This run uses the ASAP7 PDK with modified .lib files. The gates' delay, capacitance and power values were changed, so the results differ from those of the original ASAP7. The other PDK files (.lef, .gds, wire RC) are unchanged.

<file path="config.mk">
export PLATFORM = asap7
export DESIGN_NAME = prog_loader_ctrl
export DESIGN_NICKNAME = d
export VERILOG_FILES = /design/src/rtl/loader_pkg.sv /design/src/rtl/prog_loader_ctrl.sv
export SDC_FILE = /design/constraint.sdc
export NUM_CORES = 1
export LEC_CHECK = 0
export BUFFER_PORTS_ARGS = -buffer_cell BUFx2_ASAP7_75t_R
export CORE_MARGIN = 3
export CORE_UTILIZATION = 49
export CORNER = TC
export DETAILED_ROUTE_END_ITERATION = 12
export GPL_TIMING_DRIVEN = 0
export MAX_ROUTING_LAYER = M5
export PLACE_DENSITY = 0.79
export SYNTH_ARGS = -nofsm -noshare
export SYNTH_HDL_FRONTEND = slang
export SYNTH_SLANG_ARGS = --single-unit
export TC_NLDM_LIB_FILES = /design/modified/asap7sc7p5t_AO_RVT_TT_nldm_211120.lib /design/modified/asap7sc7p5t_INVBUF_RVT_TT_nldm_220122.lib /design/modified/asap7sc7p5t_OA_RVT_TT_nldm_211120.lib /design/modified/asap7sc7p5t_SIMPLE_RVT_TT_nldm_211120.lib /design/modified/asap7sc7p5t_SEQ_RVT_TT_nldm_220123.lib
</file>
<file path="constraint.sdc">
# times in ps, capacitances in fF
create_clock -name clk -period 450 [get_ports clk]
set_input_delay 67.5 -clock clk [delete_from_list [all_inputs] [get_ports clk]]
set_output_delay 67.5 -clock clk [all_outputs]
set_load 1 [all_outputs]
</file>
<file path="src/rtl/loader_pkg.sv">
// Shared types for the program loader: FSM state encoding and default bus widths.
package loader_pkg;

    localparam int ADDR_W_DEF = 8;
    localparam int DATA_W_DEF = 32;

    typedef enum logic [1:0] {
        IDLE  = 2'd0,
        LOAD  = 2'd1,
        DRAIN = 2'd2,
        RUN   = 2'd3
    } state_t;

endpackage

</file>
<file path="src/rtl/prog_loader_ctrl.sv">
// Boot sequencer: holds the core in reset, streams program words into imem from address 0, then releases the core.
// Write port is registered (one cycle after the beat); s_ready is high only in LOAD and is forced low by halt_req.
module prog_loader_ctrl
    import loader_pkg::*;
#(
    parameter int ADDR_W = ADDR_W_DEF,
    parameter int DATA_W = DATA_W_DEF
) (
    input  logic              clk,
    input  logic              rst_n,
    input  logic              load_start,
    input  logic [ADDR_W:0]   load_len,
    input  logic              halt_req,
    input  logic              s_valid,
    input  logic [DATA_W-1:0] s_data,
    output logic              s_ready,
    output logic              imem_we,
    output logic [ADDR_W-1:0] imem_addr,
    output logic [DATA_W-1:0] imem_wdata,
    output logic              core_rst_n,
    output logic              core_run,
    output logic              busy,
    output logic              done,
    output logic              err
);

    localparam logic [ADDR_W:0] MAX_LEN = {1'b1, {ADDR_W{1'b0}}};

    state_t              r_state;
    state_t              w_state_nxt;
    logic [ADDR_W:0]     r_cnt;
    logic [ADDR_W:0]     r_len;
    logic                r_we;
    logic [ADDR_W-1:0]   r_addr;
    logic [DATA_W-1:0]   r_wdata;
    logic                r_done;
    logic                r_err;

    logic                w_len_ok;
    logic                w_start;
    logic                w_beat;
    logic                w_last;

    assign w_len_ok = (load_len != '0) && (load_len <= MAX_LEN);
    assign w_start  = (r_state == IDLE) && load_start;
    assign w_beat   = s_valid && s_ready;
    // Counter is one bit wider than the address so a full-depth load ends without wrapping.
    assign w_last   = (r_cnt == r_len - 1'b1);

    always_ff @(posedge clk or negedge rst_n) begin
        if (!rst_n) begin
            r_state <= IDLE;
        end else begin
            r_state <= w_state_nxt;
        end
    end

    always_comb begin
        w_state_nxt = r_state;
        case (r_state)
            IDLE:  if (load_start && w_len_ok) w_state_nxt = LOAD;
            LOAD: begin
                if (halt_req)            w_state_nxt = IDLE;
                else if (w_beat && w_last) w_state_nxt = DRAIN;
            end
            DRAIN: w_state_nxt = RUN;
            RUN:   if (halt_req) w_state_nxt = IDLE;
            default: w_state_nxt = IDLE;
        endcase
    end

    always_comb begin
        s_ready    = (r_state == LOAD) && !halt_req;
        busy       = (r_state == LOAD) || (r_state == DRAIN);
        core_rst_n = (r_state == RUN);
        core_run   = (r_state == RUN);
    end

    always_ff @(posedge clk or negedge rst_n) begin
        if (!rst_n) begin
            r_cnt   <= '0;
            r_len   <= '0;
            r_we    <= 1'b0;
            r_addr  <= '0;
            r_wdata <= '0;
            r_done  <= 1'b0;
            r_err   <= 1'b0;
        end else begin
            r_we   <= w_beat;
            r_done <= (r_state == DRAIN);
            if (w_start) begin
                r_err <= !w_len_ok;
                if (w_len_ok) begin
                    r_cnt <= '0;
                    r_len <= load_len;
                end
            end
            if (w_beat) begin
                r_addr  <= r_cnt[ADDR_W-1:0];
                r_wdata <= s_data;
                r_cnt   <= r_cnt + 1'b1;
            end
        end
    end

    assign imem_we    = r_we;
    assign imem_addr  = r_addr;
    assign imem_wdata = r_wdata;
    assign done       = r_done;
    assign err        = r_err;

endmodule

</file>
<file path="asap7_excerpts/config.mk">
# Some lines of asap7/config.mk
# The design's config.mk overrides what is set with ?=.
export DONT_USE_CELLS          = *x1p*_ASAP7* *xp*_ASAP7*
export DONT_USE_CELLS          += SDF* ICG*
export IO_PLACER_H             ?= M4
export IO_PLACER_V             ?= M5
export MIN_ROUTING_LAYER       ?= M2
export MIN_CLK_ROUTING_LAYER   ?= M4
export MAX_ROUTING_LAYER       ?= M7
</file>
<file path="asap7_excerpts/tech.lef">
# Some lines of asap7/lef/asap7_tech_1x_201209.lef
LAYER M2
  TYPE ROUTING ;
  DIRECTION HORIZONTAL ;
  WIDTH 0.018 ;
  PITCH 0.045 0.036 ;
END M2
LAYER M3
  TYPE ROUTING ;
  DIRECTION VERTICAL ;
  PITCH 0.036 ;
  WIDTH 0.018 ;
END M3
LAYER M4
  TYPE ROUTING ;
  DIRECTION HORIZONTAL ;
  PITCH 0.048 ;
  WIDTH 0.024 ;
END M4
LAYER M5
  TYPE ROUTING ;
  DIRECTION VERTICAL ;
  PITCH 0.048 ;
  WIDTH 0.024 ;
END M5
LAYER M6
  TYPE ROUTING ;
  DIRECTION HORIZONTAL ;
  PITCH 0.064 ;
  WIDTH 0.032 ;
END M6
LAYER M7
  TYPE ROUTING ;
  DIRECTION VERTICAL ;
  PITCH 0.064 ;
  WIDTH 0.032 ;
  TYPE ROUTING ;
  DIRECTION VERTICAL ;
END M7
# Some lines of asap7/lef/asap7sc7p5t_28_R_1x_220121a.lef
SITE asap7sc7p5t
  CLASS CORE ;
  SIZE 0.054 BY 0.270 ;
END asap7sc7p5t
</file>
<file path="asap7_excerpts/setRC.tcl">
# Some lines of asap7/setRC.tcl
# kohm/um and fF/um, for estimates until the routed wires are extracted.
set_layer_rc -layer M2 -resistance 4.62311E-02 -capacitance 1.84542E-01
set_layer_rc -layer M3 -resistance 3.63251E-02 -capacitance 1.53955E-01
set_layer_rc -layer M4 -resistance 2.03083E-02 -capacitance 1.89434E-01
set_layer_rc -layer M5 -resistance 1.93005E-02 -capacitance 1.71593E-01
set_layer_rc -layer M6 -resistance 1.18619E-02 -capacitance 1.76146E-01
set_layer_rc -layer M7 -resistance 1.25311E-02 -capacitance 1.47030E-01
set_wire_rc -signal -resistance 3.23151E-02 -capacitance 1.73323E-01
set_wire_rc -clock -resistance 5.13971E-02 -capacitance 1.44549E-01
</file>
<file path="asap7_excerpts/modified/cells.lib">
/* modified .lib (not the original values) */
/* An excerpt, not the whole library; the values are the modified ones that the flow read. It holds,
   for a selection of cell families, the type with the most instances after synthesis (run 1). Some
   cells of the worst setup path after layout (run 1) are included. Delay tables are given for some
   arcs of that path, cut to the rows and columns near its slews and loads. Where several tables fit
   an arc's edges, the slowest sets its delay; tables that set no delay on this path are left out.
   Further tables are examples, with their first few index points only. Units and nominal
   conditions, the same in each file, are given once. Everything else is left out. */
/* /design/modified/asap7sc7p5t_AO_RVT_TT_nldm_211120.lib (modified) */
library (asap7sc7p5t_AO_RVT_TT_nldm_211120) {
  delay_model : table_lookup;
  capacitive_load_unit (1,ff);
  leakage_power_unit : "1pW";
  time_unit : "1ps";
  voltage_unit : "1V";
  nom_voltage : 0.7;
  lu_table_template (delay_template_7x7_x1) {
    variable_1 : input_net_transition;
    variable_2 : total_output_net_capacitance;
  }
  power_lut_template (power_template_7x7_x1) {
    variable_1 : input_transition_time;
    variable_2 : total_output_net_capacitance;
  }
  cell (AO21x1_ASAP7_75t_R) {
    area : 0.08748;
    leakage_power () {
      value : 232.959;
    }
    pin (Y) {
      direction : output;
      function : "(A1 * A2) + (B)";
      timing () {
        related_pin : "A1";
        timing_sense : positive_unate;
        timing_type : combinational;
        cell_rise (delay_template_7x7_x1) {
          index_1 ("5, 10, 20");
          index_2 ("0.72, 1.44");
          values ( \
            "16.3236, 19.5276", \
            "17.4083, 20.6107", \
            "19.4007, 22.6064" \
          );
        }
      }
      internal_power () {
        related_pin : "B";
        when : "(!A1 * !A2)";
        rise_power (power_template_7x7_x1) {
          index_1 ("5, 10");
          index_2 ("0.72, 1.44, 2.88");
          values ( \
            "0.0838898, 0.0872546, 0.0900094", \
            "0.080437, 0.0836117, 0.0864677" \
          );
        }
      }
    }
    pin (A1) {
      direction : input;
      capacitance : 0.578266;
      rise_capacitance : 0.578266;
      fall_capacitance : 0.569378;
    }
    pin (A2) {
      direction : input;
      capacitance : 0.592821;
      rise_capacitance : 0.592821;
      fall_capacitance : 0.592394;
    }
    pin (B) {
      direction : input;
      capacitance : 0.593566;
      rise_capacitance : 0.58709;
      fall_capacitance : 0.593566;
    }
  }
}
/* /design/modified/asap7sc7p5t_INVBUF_RVT_TT_nldm_220122.lib (modified) */
library (asap7sc7p5t_INVBUF_RVT_TT_nldm_211120) {
  lu_table_template (delay_template_7x7_x1) {
    variable_1 : input_net_transition;
    variable_2 : total_output_net_capacitance;
  }
  cell (BUFx2_ASAP7_75t_R) {
    area : 0.0729;
    leakage_power () {
      value : 141.883;
    }
    pin (Y) {
      direction : output;
      function : "A";
    }
    pin (A) {
      direction : input;
      capacitance : 0.582364;
      rise_capacitance : 0.582364;
      fall_capacitance : 0.582311;
    }
  }
  cell (BUFx6f_ASAP7_75t_R) {
    area : 0.1458;
    pin (Y) {
      direction : output;
      function : "A";
      timing () {
        related_pin : "A";
        timing_sense : positive_unate;
        timing_type : combinational;
        cell_fall (delay_template_7x7_x1) {
          index_1 ("40, 80, 160");
          index_2 ("2.88, 5.76");
          values ( \
            "25.91, 28.1222", \
            "33.7996, 36.2076", \
            "44.478, 47.1734" \
          );
        }
      }
    }
    pin (A) {
      direction : input;
      capacitance : 1.31113;
      rise_capacitance : 1.30984;
      fall_capacitance : 1.31113;
    }
  }
  cell (INVx1_ASAP7_75t_R) {
    area : 0.04374;
    leakage_power () {
      value : 92.0858;
    }
    pin (Y) {
      direction : output;
      function : "!A";
    }
    pin (A) {
      direction : input;
      capacitance : 0.700519;
      rise_capacitance : 0.700519;
      fall_capacitance : 0.700201;
    }
  }
  cell (INVx2_ASAP7_75t_R) {
    area : 0.05832;
    pin (Y) {
      direction : output;
      function : "!A";
      timing () {
        related_pin : "A";
        timing_sense : negative_unate;
        timing_type : combinational;
        cell_rise (delay_template_7x7_x1) {
          index_1 ("40, 80");
          index_2 ("1.44, 2.88, 5.76");
          values ( \
            "25.2771, 34.142, 47.279", \
            "34.0423, 46.3124, 64.7705" \
          );
        }
      }
    }
    pin (A) {
      direction : input;
      capacitance : 1.34788;
      rise_capacitance : 1.34788;
      fall_capacitance : 1.34652;
    }
  }
}
/* /design/modified/asap7sc7p5t_OA_RVT_TT_nldm_211120.lib (modified) */
library (asap7sc7p5t_OA_RVT_TT_nldm_211120) {
  lu_table_template (delay_template_7x7_x1) {
    variable_1 : input_net_transition;
    variable_2 : total_output_net_capacitance;
  }
  cell (OA211x2_ASAP7_75t_R) {
    area : 0.11664;
    pin (Y) {
      direction : output;
      function : "(A1 * B * C) + (A2 * B * C)";
      timing () {
        related_pin : "B";
        timing_sense : positive_unate;
        timing_type : combinational;
        when : "(A1 * !A2 * C)";
        cell_rise (delay_template_7x7_x1) {
          index_1 ("20, 40");
          index_2 ("1.44, 2.88, 5.76");
          values ( \
            "54.3815, 61.7507, 74.0605", \
            "62.7899, 70.0232, 82.4031" \
          );
        }
      }
    }
    pin (A1) {
      direction : input;
      capacitance : 0.605234;
      rise_capacitance : 0.599073;
      fall_capacitance : 0.605234;
    }
    pin (A2) {
      direction : input;
      capacitance : 0.640966;
      rise_capacitance : 0.640647;
      fall_capacitance : 0.640966;
    }
    pin (B) {
      direction : input;
      capacitance : 0.488327;
      rise_capacitance : 0.488327;
      fall_capacitance : 0.480561;
    }
    pin (C) {
      direction : input;
      capacitance : 0.501523;
      rise_capacitance : 0.501523;
      fall_capacitance : 0.490861;
    }
  }
  cell (OA21x2_ASAP7_75t_R) {
    area : 0.10206;
    leakage_power () {
      value : 195.604;
    }
    pin (Y) {
      direction : output;
      function : "(A1 * B) + (A2 * B)";
    }
    pin (A1) {
      direction : input;
      capacitance : 0.687808;
      rise_capacitance : 0.67846;
      fall_capacitance : 0.687808;
    }
    pin (A2) {
      direction : input;
      capacitance : 0.725265;
      rise_capacitance : 0.724066;
      fall_capacitance : 0.725265;
    }
    pin (B) {
      direction : input;
      capacitance : 0.710091;
      rise_capacitance : 0.710091;
      fall_capacitance : 0.700738;
    }
  }
}
/* /design/modified/asap7sc7p5t_SIMPLE_RVT_TT_nldm_211120.lib (modified) */
library (asap7sc7p5t_SIMPLE_RVT_TT_nldm_211120) {
  lu_table_template (delay_template_7x7_x1) {
    variable_1 : input_net_transition;
    variable_2 : total_output_net_capacitance;
  }
  power_lut_template (power_template_7x7_x1) {
    variable_1 : input_transition_time;
    variable_2 : total_output_net_capacitance;
  }
  cell (AND2x2_ASAP7_75t_R) {
    area : 0.08748;
    leakage_power () {
      value : 314.551;
    }
    pin (Y) {
      direction : output;
      function : "(A * B)";
      internal_power () {
        related_pin : "B";
        rise_power (power_template_7x7_x1) {
          index_1 ("5, 10, 20");
          index_2 ("1.44, 2.88, 5.76");
          values ( \
            "0.183852, 0.192175, 0.200698", \
            "0.180301, 0.188533, 0.197251", \
            "0.173904, 0.178682, 0.186285" \
          );
        }
      }
    }
    pin (A) {
      direction : input;
      capacitance : 0.531659;
      rise_capacitance : 0.531659;
      fall_capacitance : 0.517113;
    }
    pin (B) {
      direction : input;
      capacitance : 0.578954;
      rise_capacitance : 0.578627;
      fall_capacitance : 0.578954;
    }
  }
  cell (AND5x2_ASAP7_75t_R) {
    area : 0.2916;
    pin (Y) {
      direction : output;
      function : "(A * B * C * D * E)";
      timing () {
        related_pin : "A";
        timing_sense : positive_unate;
        timing_type : combinational;
        cell_rise (delay_template_7x7_x1) {
          index_1 ("20, 40");
          index_2 ("5.76, 11.52");
          values ( \
            "43.0987, 55.8261", \
            "48.1546, 60.8827" \
          );
        }
      }
    }
    pin (A) {
      direction : input;
      capacitance : 1.09716;
      rise_capacitance : 1.09072;
      fall_capacitance : 1.09716;
    }
    pin (B) {
      direction : input;
      capacitance : 1.04387;
      rise_capacitance : 1.04387;
      fall_capacitance : 1.00631;
    }
    pin (C) {
      direction : input;
      capacitance : 1.0756;
      rise_capacitance : 1.0756;
      fall_capacitance : 1.03732;
    }
    pin (D) {
      direction : input;
      capacitance : 1.04238;
      rise_capacitance : 1.04238;
      fall_capacitance : 0.997348;
    }
    pin (E) {
      direction : input;
      capacitance : 1.02843;
      rise_capacitance : 1.02843;
      fall_capacitance : 0.985158;
    }
  }
  cell (NAND2x1_ASAP7_75t_R) {
    area : 0.08748;
    leakage_power () {
      value : 90.3231;
    }
    pin (Y) {
      direction : output;
      function : "(!A) + (!B)";
      timing () {
        related_pin : "A";
        timing_sense : negative_unate;
        timing_type : combinational;
        cell_rise (delay_template_7x7_x1) {
          index_1 ("5, 10, 20");
          index_2 ("0.72, 1.44");
          values ( \
            "10.4809, 13.4747", \
            "12.2134, 15.3055", \
            "15.9082, 18.942" \
          );
        }
      }
    }
    pin (A) {
      direction : input;
      capacitance : 1.14861;
      rise_capacitance : 1.14861;
      fall_capacitance : 1.10661;
    }
    pin (B) {
      direction : input;
      capacitance : 1.14878;
      rise_capacitance : 1.14706;
      fall_capacitance : 1.14878;
    }
  }
  cell (NOR2x1_ASAP7_75t_R) {
    area : 0.08748;
    leakage_power () {
      value : 148.534;
    }
    pin (Y) {
      direction : output;
      function : "(!A * !B)";
      timing () {
        related_pin : "A";
        timing_sense : negative_unate;
        timing_type : combinational;
        cell_rise (delay_template_7x7_x1) {
          index_1 ("5, 10, 20");
          index_2 ("0.72, 1.44, 2.88");
          values ( \
            "11.5852, 15.0874, 21.9867", \
            "13.4621, 16.9919, 23.9271", \
            "16.4421, 20.3699, 27.3423" \
          );
        }
      }
    }
    pin (A) {
      direction : input;
      capacitance : 1.35184;
      rise_capacitance : 1.30105;
      fall_capacitance : 1.35184;
    }
    pin (B) {
      direction : input;
      capacitance : 1.37319;
      rise_capacitance : 1.37319;
      fall_capacitance : 1.36986;
    }
  }
  cell (OR2x6_ASAP7_75t_R) {
    area : 0.17496;
    pin (Y) {
      direction : output;
      function : "(A) + (B)";
      timing () {
        related_pin : "A";
        timing_sense : positive_unate;
        timing_type : combinational;
        cell_fall (delay_template_7x7_x1) {
          index_1 ("5, 10, 20");
          index_2 ("2.88, 5.76");
          values ( \
            "42.2409, 47.0148", \
            "44.877, 49.7508", \
            "49.855, 54.6244" \
          );
        }
      }
    }
    pin (A) {
      direction : input;
      capacitance : 1.1286;
      rise_capacitance : 1.1286;
      fall_capacitance : 1.12792;
    }
    pin (B) {
      direction : input;
      capacitance : 1.11324;
      rise_capacitance : 1.08868;
      fall_capacitance : 1.11324;
    }
  }
  cell (OR3x1_ASAP7_75t_R) {
    area : 0.08748;
    leakage_power () {
      value : 132.374;
    }
    pin (Y) {
      direction : output;
      function : "(A) + (B) + (C)";
    }
    pin (A) {
      direction : input;
      capacitance : 0.656575;
      rise_capacitance : 0.656575;
      fall_capacitance : 0.654247;
    }
    pin (B) {
      direction : input;
      capacitance : 0.613899;
      rise_capacitance : 0.601335;
      fall_capacitance : 0.613899;
    }
    pin (C) {
      direction : input;
      capacitance : 0.614216;
      rise_capacitance : 0.60048;
      fall_capacitance : 0.614216;
    }
  }
  cell (TIEHIx1_ASAP7_75t_R) {
    area : 0.04374;
    leakage_power () {
      value : 1.89396;
    }
    pin (H) {
      direction : output;
      function : "1";
    }
  }
  cell (XNOR2x2_ASAP7_75t_R) {
    area : 0.16038;
    leakage_power () {
      value : 281.479;
    }
    pin (Y) {
      direction : output;
      function : "(A * B) + (!A * !B)";
      timing () {
        related_pin : "A";
        timing_sense : positive_unate;
        timing_type : combinational;
        when : "B";
        cell_rise (delay_template_7x7_x1) {
          index_1 ("5, 10");
          index_2 ("1.44, 2.88");
          values ( \
            "38.4319, 44.9178", \
            "40.4582, 46.9433" \
          );
        }
      }
    }
    pin (A) {
      direction : input;
      capacitance : 1.0991;
      rise_capacitance : 1.09428;
      fall_capacitance : 1.0991;
    }
    pin (B) {
      direction : input;
      capacitance : 1.06259;
      rise_capacitance : 1.06259;
      fall_capacitance : 0.94442;
    }
  }
}
/* /design/modified/asap7sc7p5t_SEQ_RVT_TT_nldm_220123.lib (modified) */
library (asap7sc7p5t_SEQ_RVT_TT_nldm_220123) {
  lu_table_template (delay_template_7x7) {
    variable_1 : input_net_transition;
    variable_2 : total_output_net_capacitance;
  }
  power_lut_template (passive_power_template_7x1) {
    variable_1 : input_transition_time;
  }
  cell (DFFASRHQNx1_ASAP7_75t_R) {
    area : 0.37908;
    leakage_power () {
      value : 603.08;
    }
    pin (QN) {
      direction : output;
      function : "IQN";
      timing () {
        related_pin : "CLK";
        timing_sense : non_unate;
        timing_type : rising_edge;
        cell_fall (delay_template_7x7) {
          index_1 ("10, 20, 40");
          index_2 ("0.72, 1.44, 2.88");
          values ( \
            "94.0084, 104.153, 119.965", \
            "99.8502, 109.997, 125.813", \
            "109.695, 119.855, 135.675" \
          );
        }
      }
    }
    pin (CLK) {
      direction : input;
      capacitance : 0.509189;
      rise_capacitance : 0.509189;
      fall_capacitance : 0.507206;
      internal_power () {
        when : "(!D * !RESETN * !SETN * !QN)";
        rise_power (passive_power_template_7x1) {
          index_1 ("5, 10, 20");
          values ( \
            "0.250993, 0.248262, 0.243674" \
          );
        }
      }
    }
    pin (D) {
      direction : input;
      capacitance : 0.617847;
      rise_capacitance : 0.617847;
      fall_capacitance : 0.614631;
    }
    pin (RESETN) {
      direction : input;
      capacitance : 0.813769;
      rise_capacitance : 0.813769;
      fall_capacitance : 0.811056;
    }
    pin (SETN) {
      direction : input;
      capacitance : 1.1874;
      rise_capacitance : 1.18496;
      fall_capacitance : 1.1874;
    }
    ff (IQN,IQNN) {
      clear : "!SETN";
      clocked_on : "CLK";
      next_state : "!D";
      preset : "!RESETN";
    }
  }
}
</file>
Results with the modified .lib:
== Use of the excerpt's cells after synthesis (run 1) ==
{| class="wikitable"
|+ Instances and area
! cell !! count !! area (um^2)
|-
| DFFASRHQNx1 || 63 || 23.882
|-
| INVx1 || 55 || 2.406
|-
| AND2x2 || 40 || 3.499
|-
| AO21x1 || 39 || 3.412
|-
| OA21x2 || 24 || 2.449
|-
| NAND2x1 || 22 || 1.925
|-
| BUFx2 || 15 || 1.094
|-
| XNOR2x2 || 8 || 1.283
|-
| OR3x1 || 7 || 0.612
|-
| NOR2x1 || 4 || 0.350
|-
| OA211x2 || 2 || 0.233
|-
| OR2x6 || 1 || 0.175
|-
| BUFx6f || 1 || 0.146
|-
| INVx2 || 1 || 0.058
|-
| TIEHIx1 || 1 || 0.044
|-
| other types (17) || 37 || 4.432
|-
| all cells || 320 || 46.000
|}

== Cell delays on the worst setup path of the routed design (run 1) ==
Extracted parasitics: loads include the wires, and delays are computed at the effective capacitance, not at the whole load.

* Path type: flip-flop to flip-flop
* Clock arrival at the launching flip-flop: 62.3 ps

{| class="wikitable"
|+ Arc by arc
! cell !! timing arc !! transitions !! wire delay to the input (ps) !! slew at the input (ps) !! output load (fF) !! arc delay (ps)
|-
| DFFASRHQNx1 || CLK->QN || rise->fall || 0.0 || 36.4 || 1.41 || 117.6
|-
| BUFx6f || A->Y || fall->fall || 0.1 || 47.6 || 2.19 || 26.8
|-
| OR2x6 || A->Y || fall->fall || 0.2 || 8.3 || 1.51 || 41.6
|-
| OR3x1 || B->Y || fall->fall || 0.1 || 16.0 || 2.98 || 66.8
|-
| INVx2 || A->Y || fall->rise || 0.5 || 46.6 || 2.04 || 30.6
|-
| OA211x2 || B->Y || rise->rise || 0.2 || 35.3 || 1.24 || 59.8
|-
| AND5x2 || A->Y || rise->rise || 0.1 || 25.0 || 1.97 || 35.9
|-
| OA211x2 || A1->Y || rise->rise || 0.3 || 18.1 || 0.79 || 50.0
|}

* Arrival: 493.1 ps
* Required time: 486.7 ps
* Setup slack: -6.4 ps

Results with the modified .lib:
==> results of run 1 <==
==> sequential cells by signal (all words and copies together) (netlist names) <==
| name | flops |
|---|---|
| r_len | 9 |
| imem_we | 1 |
| imem_addr | 8 |
| r_state | 2 |
| done | 1 |
| imem_wdata | 32 |
| err | 1 |
| r_cnt | 9 |
==> repair_timing <==
| item | CTS | global route |
|---|---|---|
| endpoints found under the setup margin | 12 | 9 |
| pin swaps | 4 | 4 |
| setup buffers | 7 | 2 |
| gates resized for setup | 1 | 2 |
==> worst min-delay path by stage <==
stage	from	to	slack [ps]	depth (start not counted)
floorplan	rst_n	done$_DFF_PN0_	31	0
global placement	imem_addr[0]$_DFFE_PN0P_	imem_addr[0]$_DFFE_PN0P_	95	1
detailed placement	imem_addr[0]$_DFFE_PN0P_	imem_addr[0]$_DFFE_PN0P_	95	1
CTS	s_data[27]	imem_wdata[27]$_DFFE_PN0P_	14	3
global route	s_data[27]	imem_wdata[27]$_DFFE_PN0P_	8	3
finish	rst_n	imem_wdata[5]$_DFFE_PN0P_	12	1
==> power groups by stage <==
| stage | registers (uW) | logic (uW) | clock network (uW) |
|---|---|---|---|
| detailed placement | 306 | 346 | 0 |
| finish | 295 | 356 | 110 |
| CTS | 295 | 361 | 112 |
| floorplan | 300 | 253 | 0 |
| global placement | 305 | 341 | 0 |
| global route | 300 | 382 | 118 |
==> metrics by stage <==
step / TNS [ps] / area (sq um) / total power, uW
floorplan: -63.9 / 48.7 / 553
global placement: -139 / 57.4 / 646
detailed placement: -194 / 57.4 / 652
CTS: -22.0 / 59.7 / 768
global route: -37.0 / 60.0 / 799
finish: -12.5 / 60.0 / 761
==> cells in the final DEF, fill, tap and decap left out, types with 2 or more instances in the layout <==
cell type and n:
AO32x1 2, DFFASRHQNx1 63, AO21x1 39, NOR2x1 4, OA211x2 2, XNOR2x2 8
NAND2x1 22, INVx1 54, OR4x1 2, XOR2x2 5, OAI21x1 3, AND2x2 40
BUFx16f 2, OA21x2 24, OR3x1 7, INVx2 4, AOI21x1 4, AND5x1 3
BUFx3 10, OR2x2 3, INVx5 2, BUFx2 115, AND3x1 4, OR4x2 2
TIEHIx1 63
==> kinds of logic (layout without fill, tap and decap cells) <==
logic type / Yosys count / count (layout) / synth area share (%)
other: 1 / 63 / 0.0951
AO/OA/AOI/OAI: 78 / 78 / 16.8
buffers and inverters: 74 / 190 / 8.49
AND/OR/NAND/NOR: 91 / 91 / 18.1
flip-flops: 63 / 63 / 51.9
XOR/XNOR: 13 / 13 / 4.53
==> cell type report <==
type                    instances  area (sq um)
fillers                       487          28.2
clock inverters                 5         0.394
well taps                      68          1.98
plain buffers                  18          1.46
flip-flops and latches         63          23.9
multi-input cells             182          18.3
inverters                      56          2.48
tie cells                      63          2.76
repair buffers                100          7.41
clock buffers                  11          1.30
==> layer usage <==
metal / GRT usage, % / up-vias / share of wire [%]
M7: - / - / 0
M6: - / 0 / 0
M5: 2.45 / 0 / 7.4
M4: 2.51 / 58 / 10
M3: 9.23 / 195 / 43
M2: 11.0 / 1795 / 39
M1: - / 1295 / -
==> impl_metrics.json, run 1 <==
{
  "r2r_end": "r_state[1]$_DFFE_PN0P_",
  "period_needed_ps": 456,
  "cp.required_ps": 487,
  "cp-startpoint": "r_state[0]$_DFFE_PN0P_",
  "drt-total-wl_mm": 1.04,
  "viasPerCell": 5.91,
  "synth.top_cell.area_share_pct": 51.9,
  "stdcell_count": 566,
  "yosysUniqueCellTypes": 32,
  "die_y_microns": 15.7,
  "wire_per_inst_microns": 1.84,
  "dr_wl_m3_microns": 447,
  "hold_class": "in2async",
  "drv_slew": 0,
  "timing.final.crit_share_pct": 101,
  "p_int_uw": 461,
  "synth.most_common_cell": "DFFASRHQNx1",
  "die-area_sq_um": 246,
  "rows": 34,
  "rsz0062_at_grt": "yes",
  "antenna_cells": 0,
  "reg2reg_from": "r_state[0]$_DFFE_PN0P_",
  "grt_pass1_wl_mm": 1.62,
  "netlist_instances": 320,
  "coreArea_sq_um": 88.2,
  "vias": 3343,
  "critPathMaxFanout": 3,
  "place_ws_ps": -52.7,
  "cts_buffers": 9,
  "crit_buf_inv": 2,
  "violations": "setup timing",
  "async_flop_share_pct": 100,
  "clock_sinks": 63,
  "worstMarginPinSlew_ps": 287,
  "seq_power_share_pct": 38.7,
  "ios": 93,
  "synth_ff_type": "DFFASRHQNx1",
  "power_frac_comb_pct": 46.8,
  "fmax_ghz": 2.19,
  "holdBufCountCts": 0,
  "critPathMaxStageDelay_ps": 118,
  "synth_area_leaders": "DFFASRHQNx1 (52%), AND2x2 (7.6%), AO21x1 (7.4%), OA21x2 (5.3%), INVx1 (5.2%)",
  "port_buffers": 92,
  "routabilityCongestion": 0.528,
  "wl_m2_microns": 407,
  "finalNetCount": 539,
  "cp_slowest_cell": "DFFASRHQNx1",
  "syn_area_sq_um": 46.0,
  "grtUsageTotal_pct": 6.66,
  "area_delta_synth_final_pct": 30.4,
  "first_pass_iters": 4,
  "path_common_cell": "OA211x2",
  "cts_tree": "done",
  "start_util_pct": 52.1,
  "grt_pass1_vias": 3090,
  "switching_share_pct": 39.4,
  "cts-root-buf": "BUFx2",
  "htreeDepth": 3,
  "final-hold-violation-count": 0,
  "whs_ps": 11.9,
  "synth_top_area_cell": "DFFASRHQNx1",
  "cp.arrival_ps": 493,
  "worstSkewPairLatency_ps": 63,
  "antenna_left": 0,
  "rrSetupSlack_ps": -6,
  "grt_max_degree": 64,
  "powerDensity_nw_per_um2": 12700,
  "dp_hpwl_microns": 822,
  "gr-total-overflow": 0,
  "die_w_microns": 15.7,
  "endpoint": "r_state[1]$_DFFE_PN0P_",
  "placedCellCount": 542,
  "postSynthAreaPerCell_sq_um": 0.144,
  "rr_worst_depth": 7,
  "ir_drop_mv": 3.82,
  "setup_ws_ps": -6.44,
  "synth_seq_area_share_pct": 51.9,
  "cp-start-kind": "register",
  "end_kind": "register",
  "post-route-drc-count": 0,
  "yosysWarnings": 1,
  "path_cells": "BUFx6f -> OR2x6 -> OR3x1 -> INVx2 -> OA211x2 -> AND5x2 -> OA211x2",
  "wl_m4_microns": 107,
  "p_sw_uw": 300,
  "synth_top_cells_by_count": "DFFASRHQNx1 (63), INVx1 (55), AND2x2 (40)",
  "skew_ps": 7.54,
  "synth-seq-cells": 63,
  "drv_cap": 0,
  "clkTransAtPathRegs_ps": 36,
  "status": "finished with violations",
  "setup_viol": 2,
  "slew_headroom_pct": 10.4,
  "drt-initial-drc-count": 57,
  "worst-setup-path-type": "reg2reg",
  "ctsLongestPathBuffers": 2,
  "pwr-share-clk_pct": 14.5,
  "crit_family": "simple AND/OR/NAND/NOR gates",
  "utilization_pct": 68.0,
  "drive_gt1_share_pct": 45.0,
  "cellLeakagePower_uw": 0.0687,
  "critical_path_depth": 7
}
No activity file was read; power rests on OpenSTA's default activity.
==> inputs of run 2 (changes only) <==
CTS_BUF_LIST = BUFx16f_ASAP7_75t_R   (was unset)
RECOVER_POWER = 25   (was unset)
Results with the modified .lib:
==> impl_metrics.json, run 2 (same netlist as run 1, synthesis figures left out) <==
{
  "cellLeakagePower_uw": 0.0729,
  "ctsLongestPathBuffers": 2,
  "routabilityCongestion": 0.528,
  "largest_reg_flops": 32,
  "coreArea_sq_um": 88.2,
  "grt_pass1_wl_mm": 1.63,
  "drt-total-wl_mm": 1.06,
  "clkTransAtPathRegs_ps": 10,
  "cts_tree": "done",
  "critPathMaxFanout": 3,
  "final-hold-violation-count": 0,
  "end_kind": "register",
  "placedCellCount": 542,
  "worstMarginPinSlew_ps": 283,
  "period_needed_ps": 453,
  "viasPerCell": 6.03,
  "drt-initial-drc-count": 83,
  "drive_gt1_share_pct": 45.1,
  "antenna_left": 0,
  "setup_viol": 3,
  "start_util_pct": 52.1,
  "worstSkewPairLatency_ps": 46,
  "drv_slew": 0,
  "stdcell_count": 567,
  "antenna_cells": 0,
  "drv_cap": 0,
  "setup_ws_ps": -3.24,
  "violations": "setup timing",
  "rsz0062_at_grt": "yes",
  "clock_sinks": 63,
  "p_total_uw": 870,
  "tns_ps": -7.34,
  "status": "finished with violations",
  "hold_class": "in2async",
  "dp_hpwl_microns": 822,
  "final_cell_mix": "BUFx2 (107), DFFASRHQNx1 (63), TIEHIx1 (63)",
  "die_w_microns": 15.7,
  "die-area_sq_um": 246,
  "wire_per_inst_microns": 1.87,
  "cp-start-kind": "register",
  "first_pass_iters": 3,
  "grt_pass1_vias": 3086,
  "slew_headroom_pct": 11.6,
  "place_ws_ps": -52.7,
  "ios": 93,
  "powerDensity_nw_per_um2": 14000,
  "rows": 34,
  "ir_drop_mv": 4.55,
  "htreeDepth": 3,
  "grt_max_degree": 64,
  "area_delta_synth_final_pct": 35.4,
  "cts_buffers": 9,
  "fmax_ghz": 2.21,
  "grtUsageTotal_pct": 6.68,
  "worst-setup-path-type": "reg2reg",
  "gr-total-overflow": 0,
  "finalNetCount": 540,
  "vias": 3421,
  "port_buffers": 92,
  "die_y_microns": 15.7,
  "timing.final.crit_share_pct": 101,
  "layout_commonest_cell": "BUFx2",
  "post-route-drc-count": 0,
  "cp.required_ps": 463,
  "utilization_pct": 70.6,
  "cp.arrival_ps": 466,
  "holdBufCountCts": 0,
  "cts-root-buf": "BUFx16f",
  "skew_ps": 3.89
}
-- run 2: area by class of cell --
class                      instances  area [sq um]
sequential                        63          23.9
tie                               63          2.76
multi-input combinational        182          18.3
timing repair buffer             101          7.49
inverter                          56          2.48
clock buffer                      11          3.53
buffer                            18          1.44
clock inverter                     5         0.394
tap                               68          1.98
fill                             449          25.9
-- run 2: metal layers --
metal  GRT usage, %  wire, microns  vias to the layer above
M2             11.0            409                     1845
M6                -              0                        0
M5             2.55             78                        0
M1                -              -                     1297
M4             2.13            108                       59
M3             9.54            466                      220
M7                -              0                        -
-- run 2: worst max-delay path, cell delays in order, from the launching register on --
cell	delay (ps)
DFFASRHQNx1	104
BUFx6f	27
OR2x6	42
OR3x1	67
INVx2	33
OA211x2	61
AND5x2	36
OA211x2	50
-- run 2: metrics by stage --
| stage | hold WS [ps] | area [sq um] |
|---|---|---|
| after floorplan | 30.7 | 48.7 |
| after global placement | 95.2 | 57.4 |
| after detailed placement | 95.4 | 57.4 |
| after CTS | 48.3 | 62.0 |
| after global routing | 48.4 | 62.3 |
| final | 40.4 | 62.3 |
-- run 2: power breakdown --
| group | total (uW) | switching, uW | internal (uW) |
|---|---|---|---|
| Sequential | 298 | 44.4 | 254 |
| Clock | 213 | 88.5 | 125 |
| Combinational | 358 | 187 | 172 |
-- run 2: worst paths after layout --
check / from / end / slack (ps) / depth (start not counted)
worst max-delay path: r_state[0]$_DFFE_PN0P_ / r_state[1]$_DFFE_PN0P_ / -3 / 7
worst max register to register: r_state[0]$_DFFE_PN0P_ / r_state[1]$_DFFE_PN0P_ / -3 / 7
max in group asynchronous: rst_n / imem_wdata[28]$_DFFE_PN0P_ / 334 / 1
min in group clk: s_data[30] / imem_wdata[30]$_DFFE_PN0P_ / 49 / 3
worst min-delay path: rst_n / imem_wdata[5]$_DFFE_PN0P_ / 40 / 1
worst min register to register: imem_addr[0]$_DFFE_PN0P_ / imem_addr[0]$_DFFE_PN0P_ / 94 / 1
-- run 2: repair_timing --
item | 4_1_cts | 5_1_grt
resized for setup | 1 | 1
pin swaps | 4 | 3
setup buffers | 7 | 2
endpoints found under the setup margin | 6 | 3
==> inputs of run 3 (changes only) <==
ABC_AREA = 1   (was unset)
CAP_MARGIN = 10   (was unset)
Results with the modified .lib:
==> impl_metrics.json, run 3 <==
{
  "wire_per_inst_microns": 1.93,
  "gr-total-overflow": 0,
  "skew_ps": 3.69,
  "dp_hpwl_microns": 930,
  "utilization_pct": 68.2,
  "synth_top_cells_by_count": "AO21x1 (68), INVx1 (67), DFFASRHQNx1 (63)",
  "cts_tree": "done",
  "period_needed_ps": 434,
  "cp-start-kind": "register",
  "port_buffers": 92,
  "holdBufCountCts": 0,
  "synth_seq_area_share_pct": 49.6,
  "die_w_microns": 15.9,
  "grt_max_degree": 64,
  "first_pass_iters": 4,
  "ctsLongestPathBuffers": 2,
  "status": "finished, final reports clean",
  "cts_buffers": 9,
  "area_delta_synth_final_pct": 32.3,
  "synth.top_cell.area_share_pct": 49.6,
  "cts-root-buf": "BUFx16f",
  "hold_class": "in2async",
  "synth_comb_area_leader": "simple AND/OR/NAND/NOR gates",
  "drt-initial-drc-count": 109,
  "start_util_pct": 51.5,
  "drv_slew": 0,
  "rsz0062_at_grt": "no",
  "antenna_left": 0,
  "synthAdderAreaFrac_pct": 0,
  "largest_reg_flops": 32,
  "coreArea_sq_um": 93.4,
  "rows": 35,
  "drv_cap": 0,
  "cellLeakagePower_uw": 0.0746,
  "netlist_instances": 351,
  "grt_pass1_wl_mm": 1.74,
  "die-area_sq_um": 253,
  "vias": 3636,
  "drive_gt1_share_pct": 31.0,
  "clkTransAtPathRegs_ps": 10,
  "cts_resized": 0,
  "ios": 93,
  "final_cell_area_sq_um": 63.7,
  "synth_ff_type": "DFFASRHQNx1",
  "htreeDepth": 3,
  "tns_ps": 0,
  "timing.final.crit_share_pct": 96.4,
  "syn_area_sq_um": 48.1,
  "rr_worst_depth": 7,
  "postSynthAreaPerCell_sq_um": 0.137,
  "nFillCells": 485,
  "finalNetCount": 564,
  "drt-total-wl_mm": 1.15,
  "grtUsageTotal_pct": 7.06,
  "synth-simple-area-share_pct": 21.2,
  "antenna_cells": 0,
  "synth_area_leaders": "DFFASRHQNx1 (50%), AO21x1 (12%), AND3x1 (8.7%), INVx1 (6.1%), NAND3x1 (3.0%)",
  "ir_drop_mv": 3.86,
  "cp.required_ps": 464,
  "grt_pass1_vias": 3381,
  "critPathMaxFanout": 6,
  "worstSkewPairLatency_ps": 45,
  "synth-seq-cells": 63,
  "synth_top_area_cell": "DFFASRHQNx1",
  "powerDensity_nw_per_um2": 12700,
  "stdcell_count": 593,
  "cts_setup_buffers": 0,
  "die_y_microns": 15.9,
  "yosysUniqueCellTypes": 27,
  "synth_compound_area_share_pct": 17.5,
  "synth_xor_area_share_pct": 1.33,
  "dpl_cell_area_sq_um": 59.6,
  "worst-setup-path-type": "reg2reg",
  "slew_headroom_pct": 58.1,
  "fmax_ghz": 2.31,
  "final_cell_mix": "BUFx2 (108), INVx1 (68), AO21x1 (68)",
  "cp.arrival_ps": 448,
  "routabilityCongestion": 0.547,
  "setup_viol": 0,
  "placedCellCount": 575,
  "async_flop_share_pct": 100,
  "clock_sinks": 63,
  "final-hold-violation-count": 0,
  "worstMarginPinSlew_ps": 134,
  "synth.most_common_cell": "AO21x1",
  "yosysWarnings": 1,
  "end_kind": "register",
  "post-route-drc-count": 0,
  "viasPerCell": 6.13,
  "layout_commonest_cell": "BUFx2"
}
==> run 3: final timing paths <==
check,start,to,slack (ps)
max in group asynchronous,rst_n,imem_wdata[23]$_DFFE_PN0P_,267
worst min-delay path,rst_n,imem_wdata[9]$_DFFE_PN0P_,5
worst min register to register,imem_addr[0]$_DFFE_PN0P_,imem_addr[0]$_DFFE_PN0P_,97
worst max-delay path,r_cnt[2]$_DFFE_PN0P_,r_cnt[8]$_DFFE_PN0P_,16
worst max register to register,r_cnt[2]$_DFFE_PN0P_,r_cnt[8]$_DFFE_PN0P_,16
min in group clk,load_len[3],r_len[3]$_DFFE_PN0P_,37
==> run 3: routing by layer <==
metal / GRT usage (%) / up-vias / share of wire (%) / wire length, microns
M6: - / 0 / 0 / 0
M1: - / 1399 / - / -
M5: 2.44 / 0 / 6.2 / 71
M3: 10.3 / 247 / 46 / 530
M2: 11.3 / 1931 / 35 / 398
M4: 2.54 / 59 / 13 / 146
M7: - / - / 0 / 0
==> run 3: where the power goes <==
group / switching (uW) / internal [uW] / total (uW) / leakage (uW)
registers: 35.8 / 224 / 259 / 0.0215
logic: 195 / 141 / 335 / 0.0465
clock network: 87.0 / 125 / 212 / 0.00664
==> run 3: cell families after synthesis <==
| kind of cell | Yosys count |
|---|---|
| other | 1 |
| flip-flops | 63 |
| AND/OR/NAND/NOR | 106 |
| AO/OA/AOI/OAI | 88 |
| buffers and inverters | 89 |
| XOR/XNOR | 4 |
==> run 3: through the flow <==
| stage | power [uW] | setup slack [ps] | hold slack (ps) |
|---|---|---|---|
| 6_report | 807 | 16.3 | 4.78 |
| 5_1_grt | 842 | 2.50 | 3.97 |
| 4_1_cts | 815 | 17.8 | 34.5 |
| 3_5_place_dp | 601 | 17.0 | 87.1 |
| 3_3_place_gp | 594 | 22.9 | 86.5 |
| 2_1_floorplan | 510 | 43.7 | 30.7 |
==> run 3: final cells by class <==
type                       count  area (sq um)  share of cell area (%)
multi-input combinational    198          19.3                    30.3
timing repair buffer          94          6.85                    10.8
buffer                        19          1.69                    2.66
tie                           63          2.76                    4.33
clock inverter                 5         0.394                   0.618
sequential                    63          23.9                    37.5
clock buffer                  11          3.53                    5.54
tap                           70          2.04                    3.21
inverter                      70          3.22                    5.06
==> run 3: worst max-delay path, stage by stage (launching register included) <==
cell	delay, ps
DFFASRHQNx1	122
INVx1	71
AND3x1	45
AND2x2	31
AND3x1	35
NAND2x1	14
XOR2x2	59
AO22x1	23
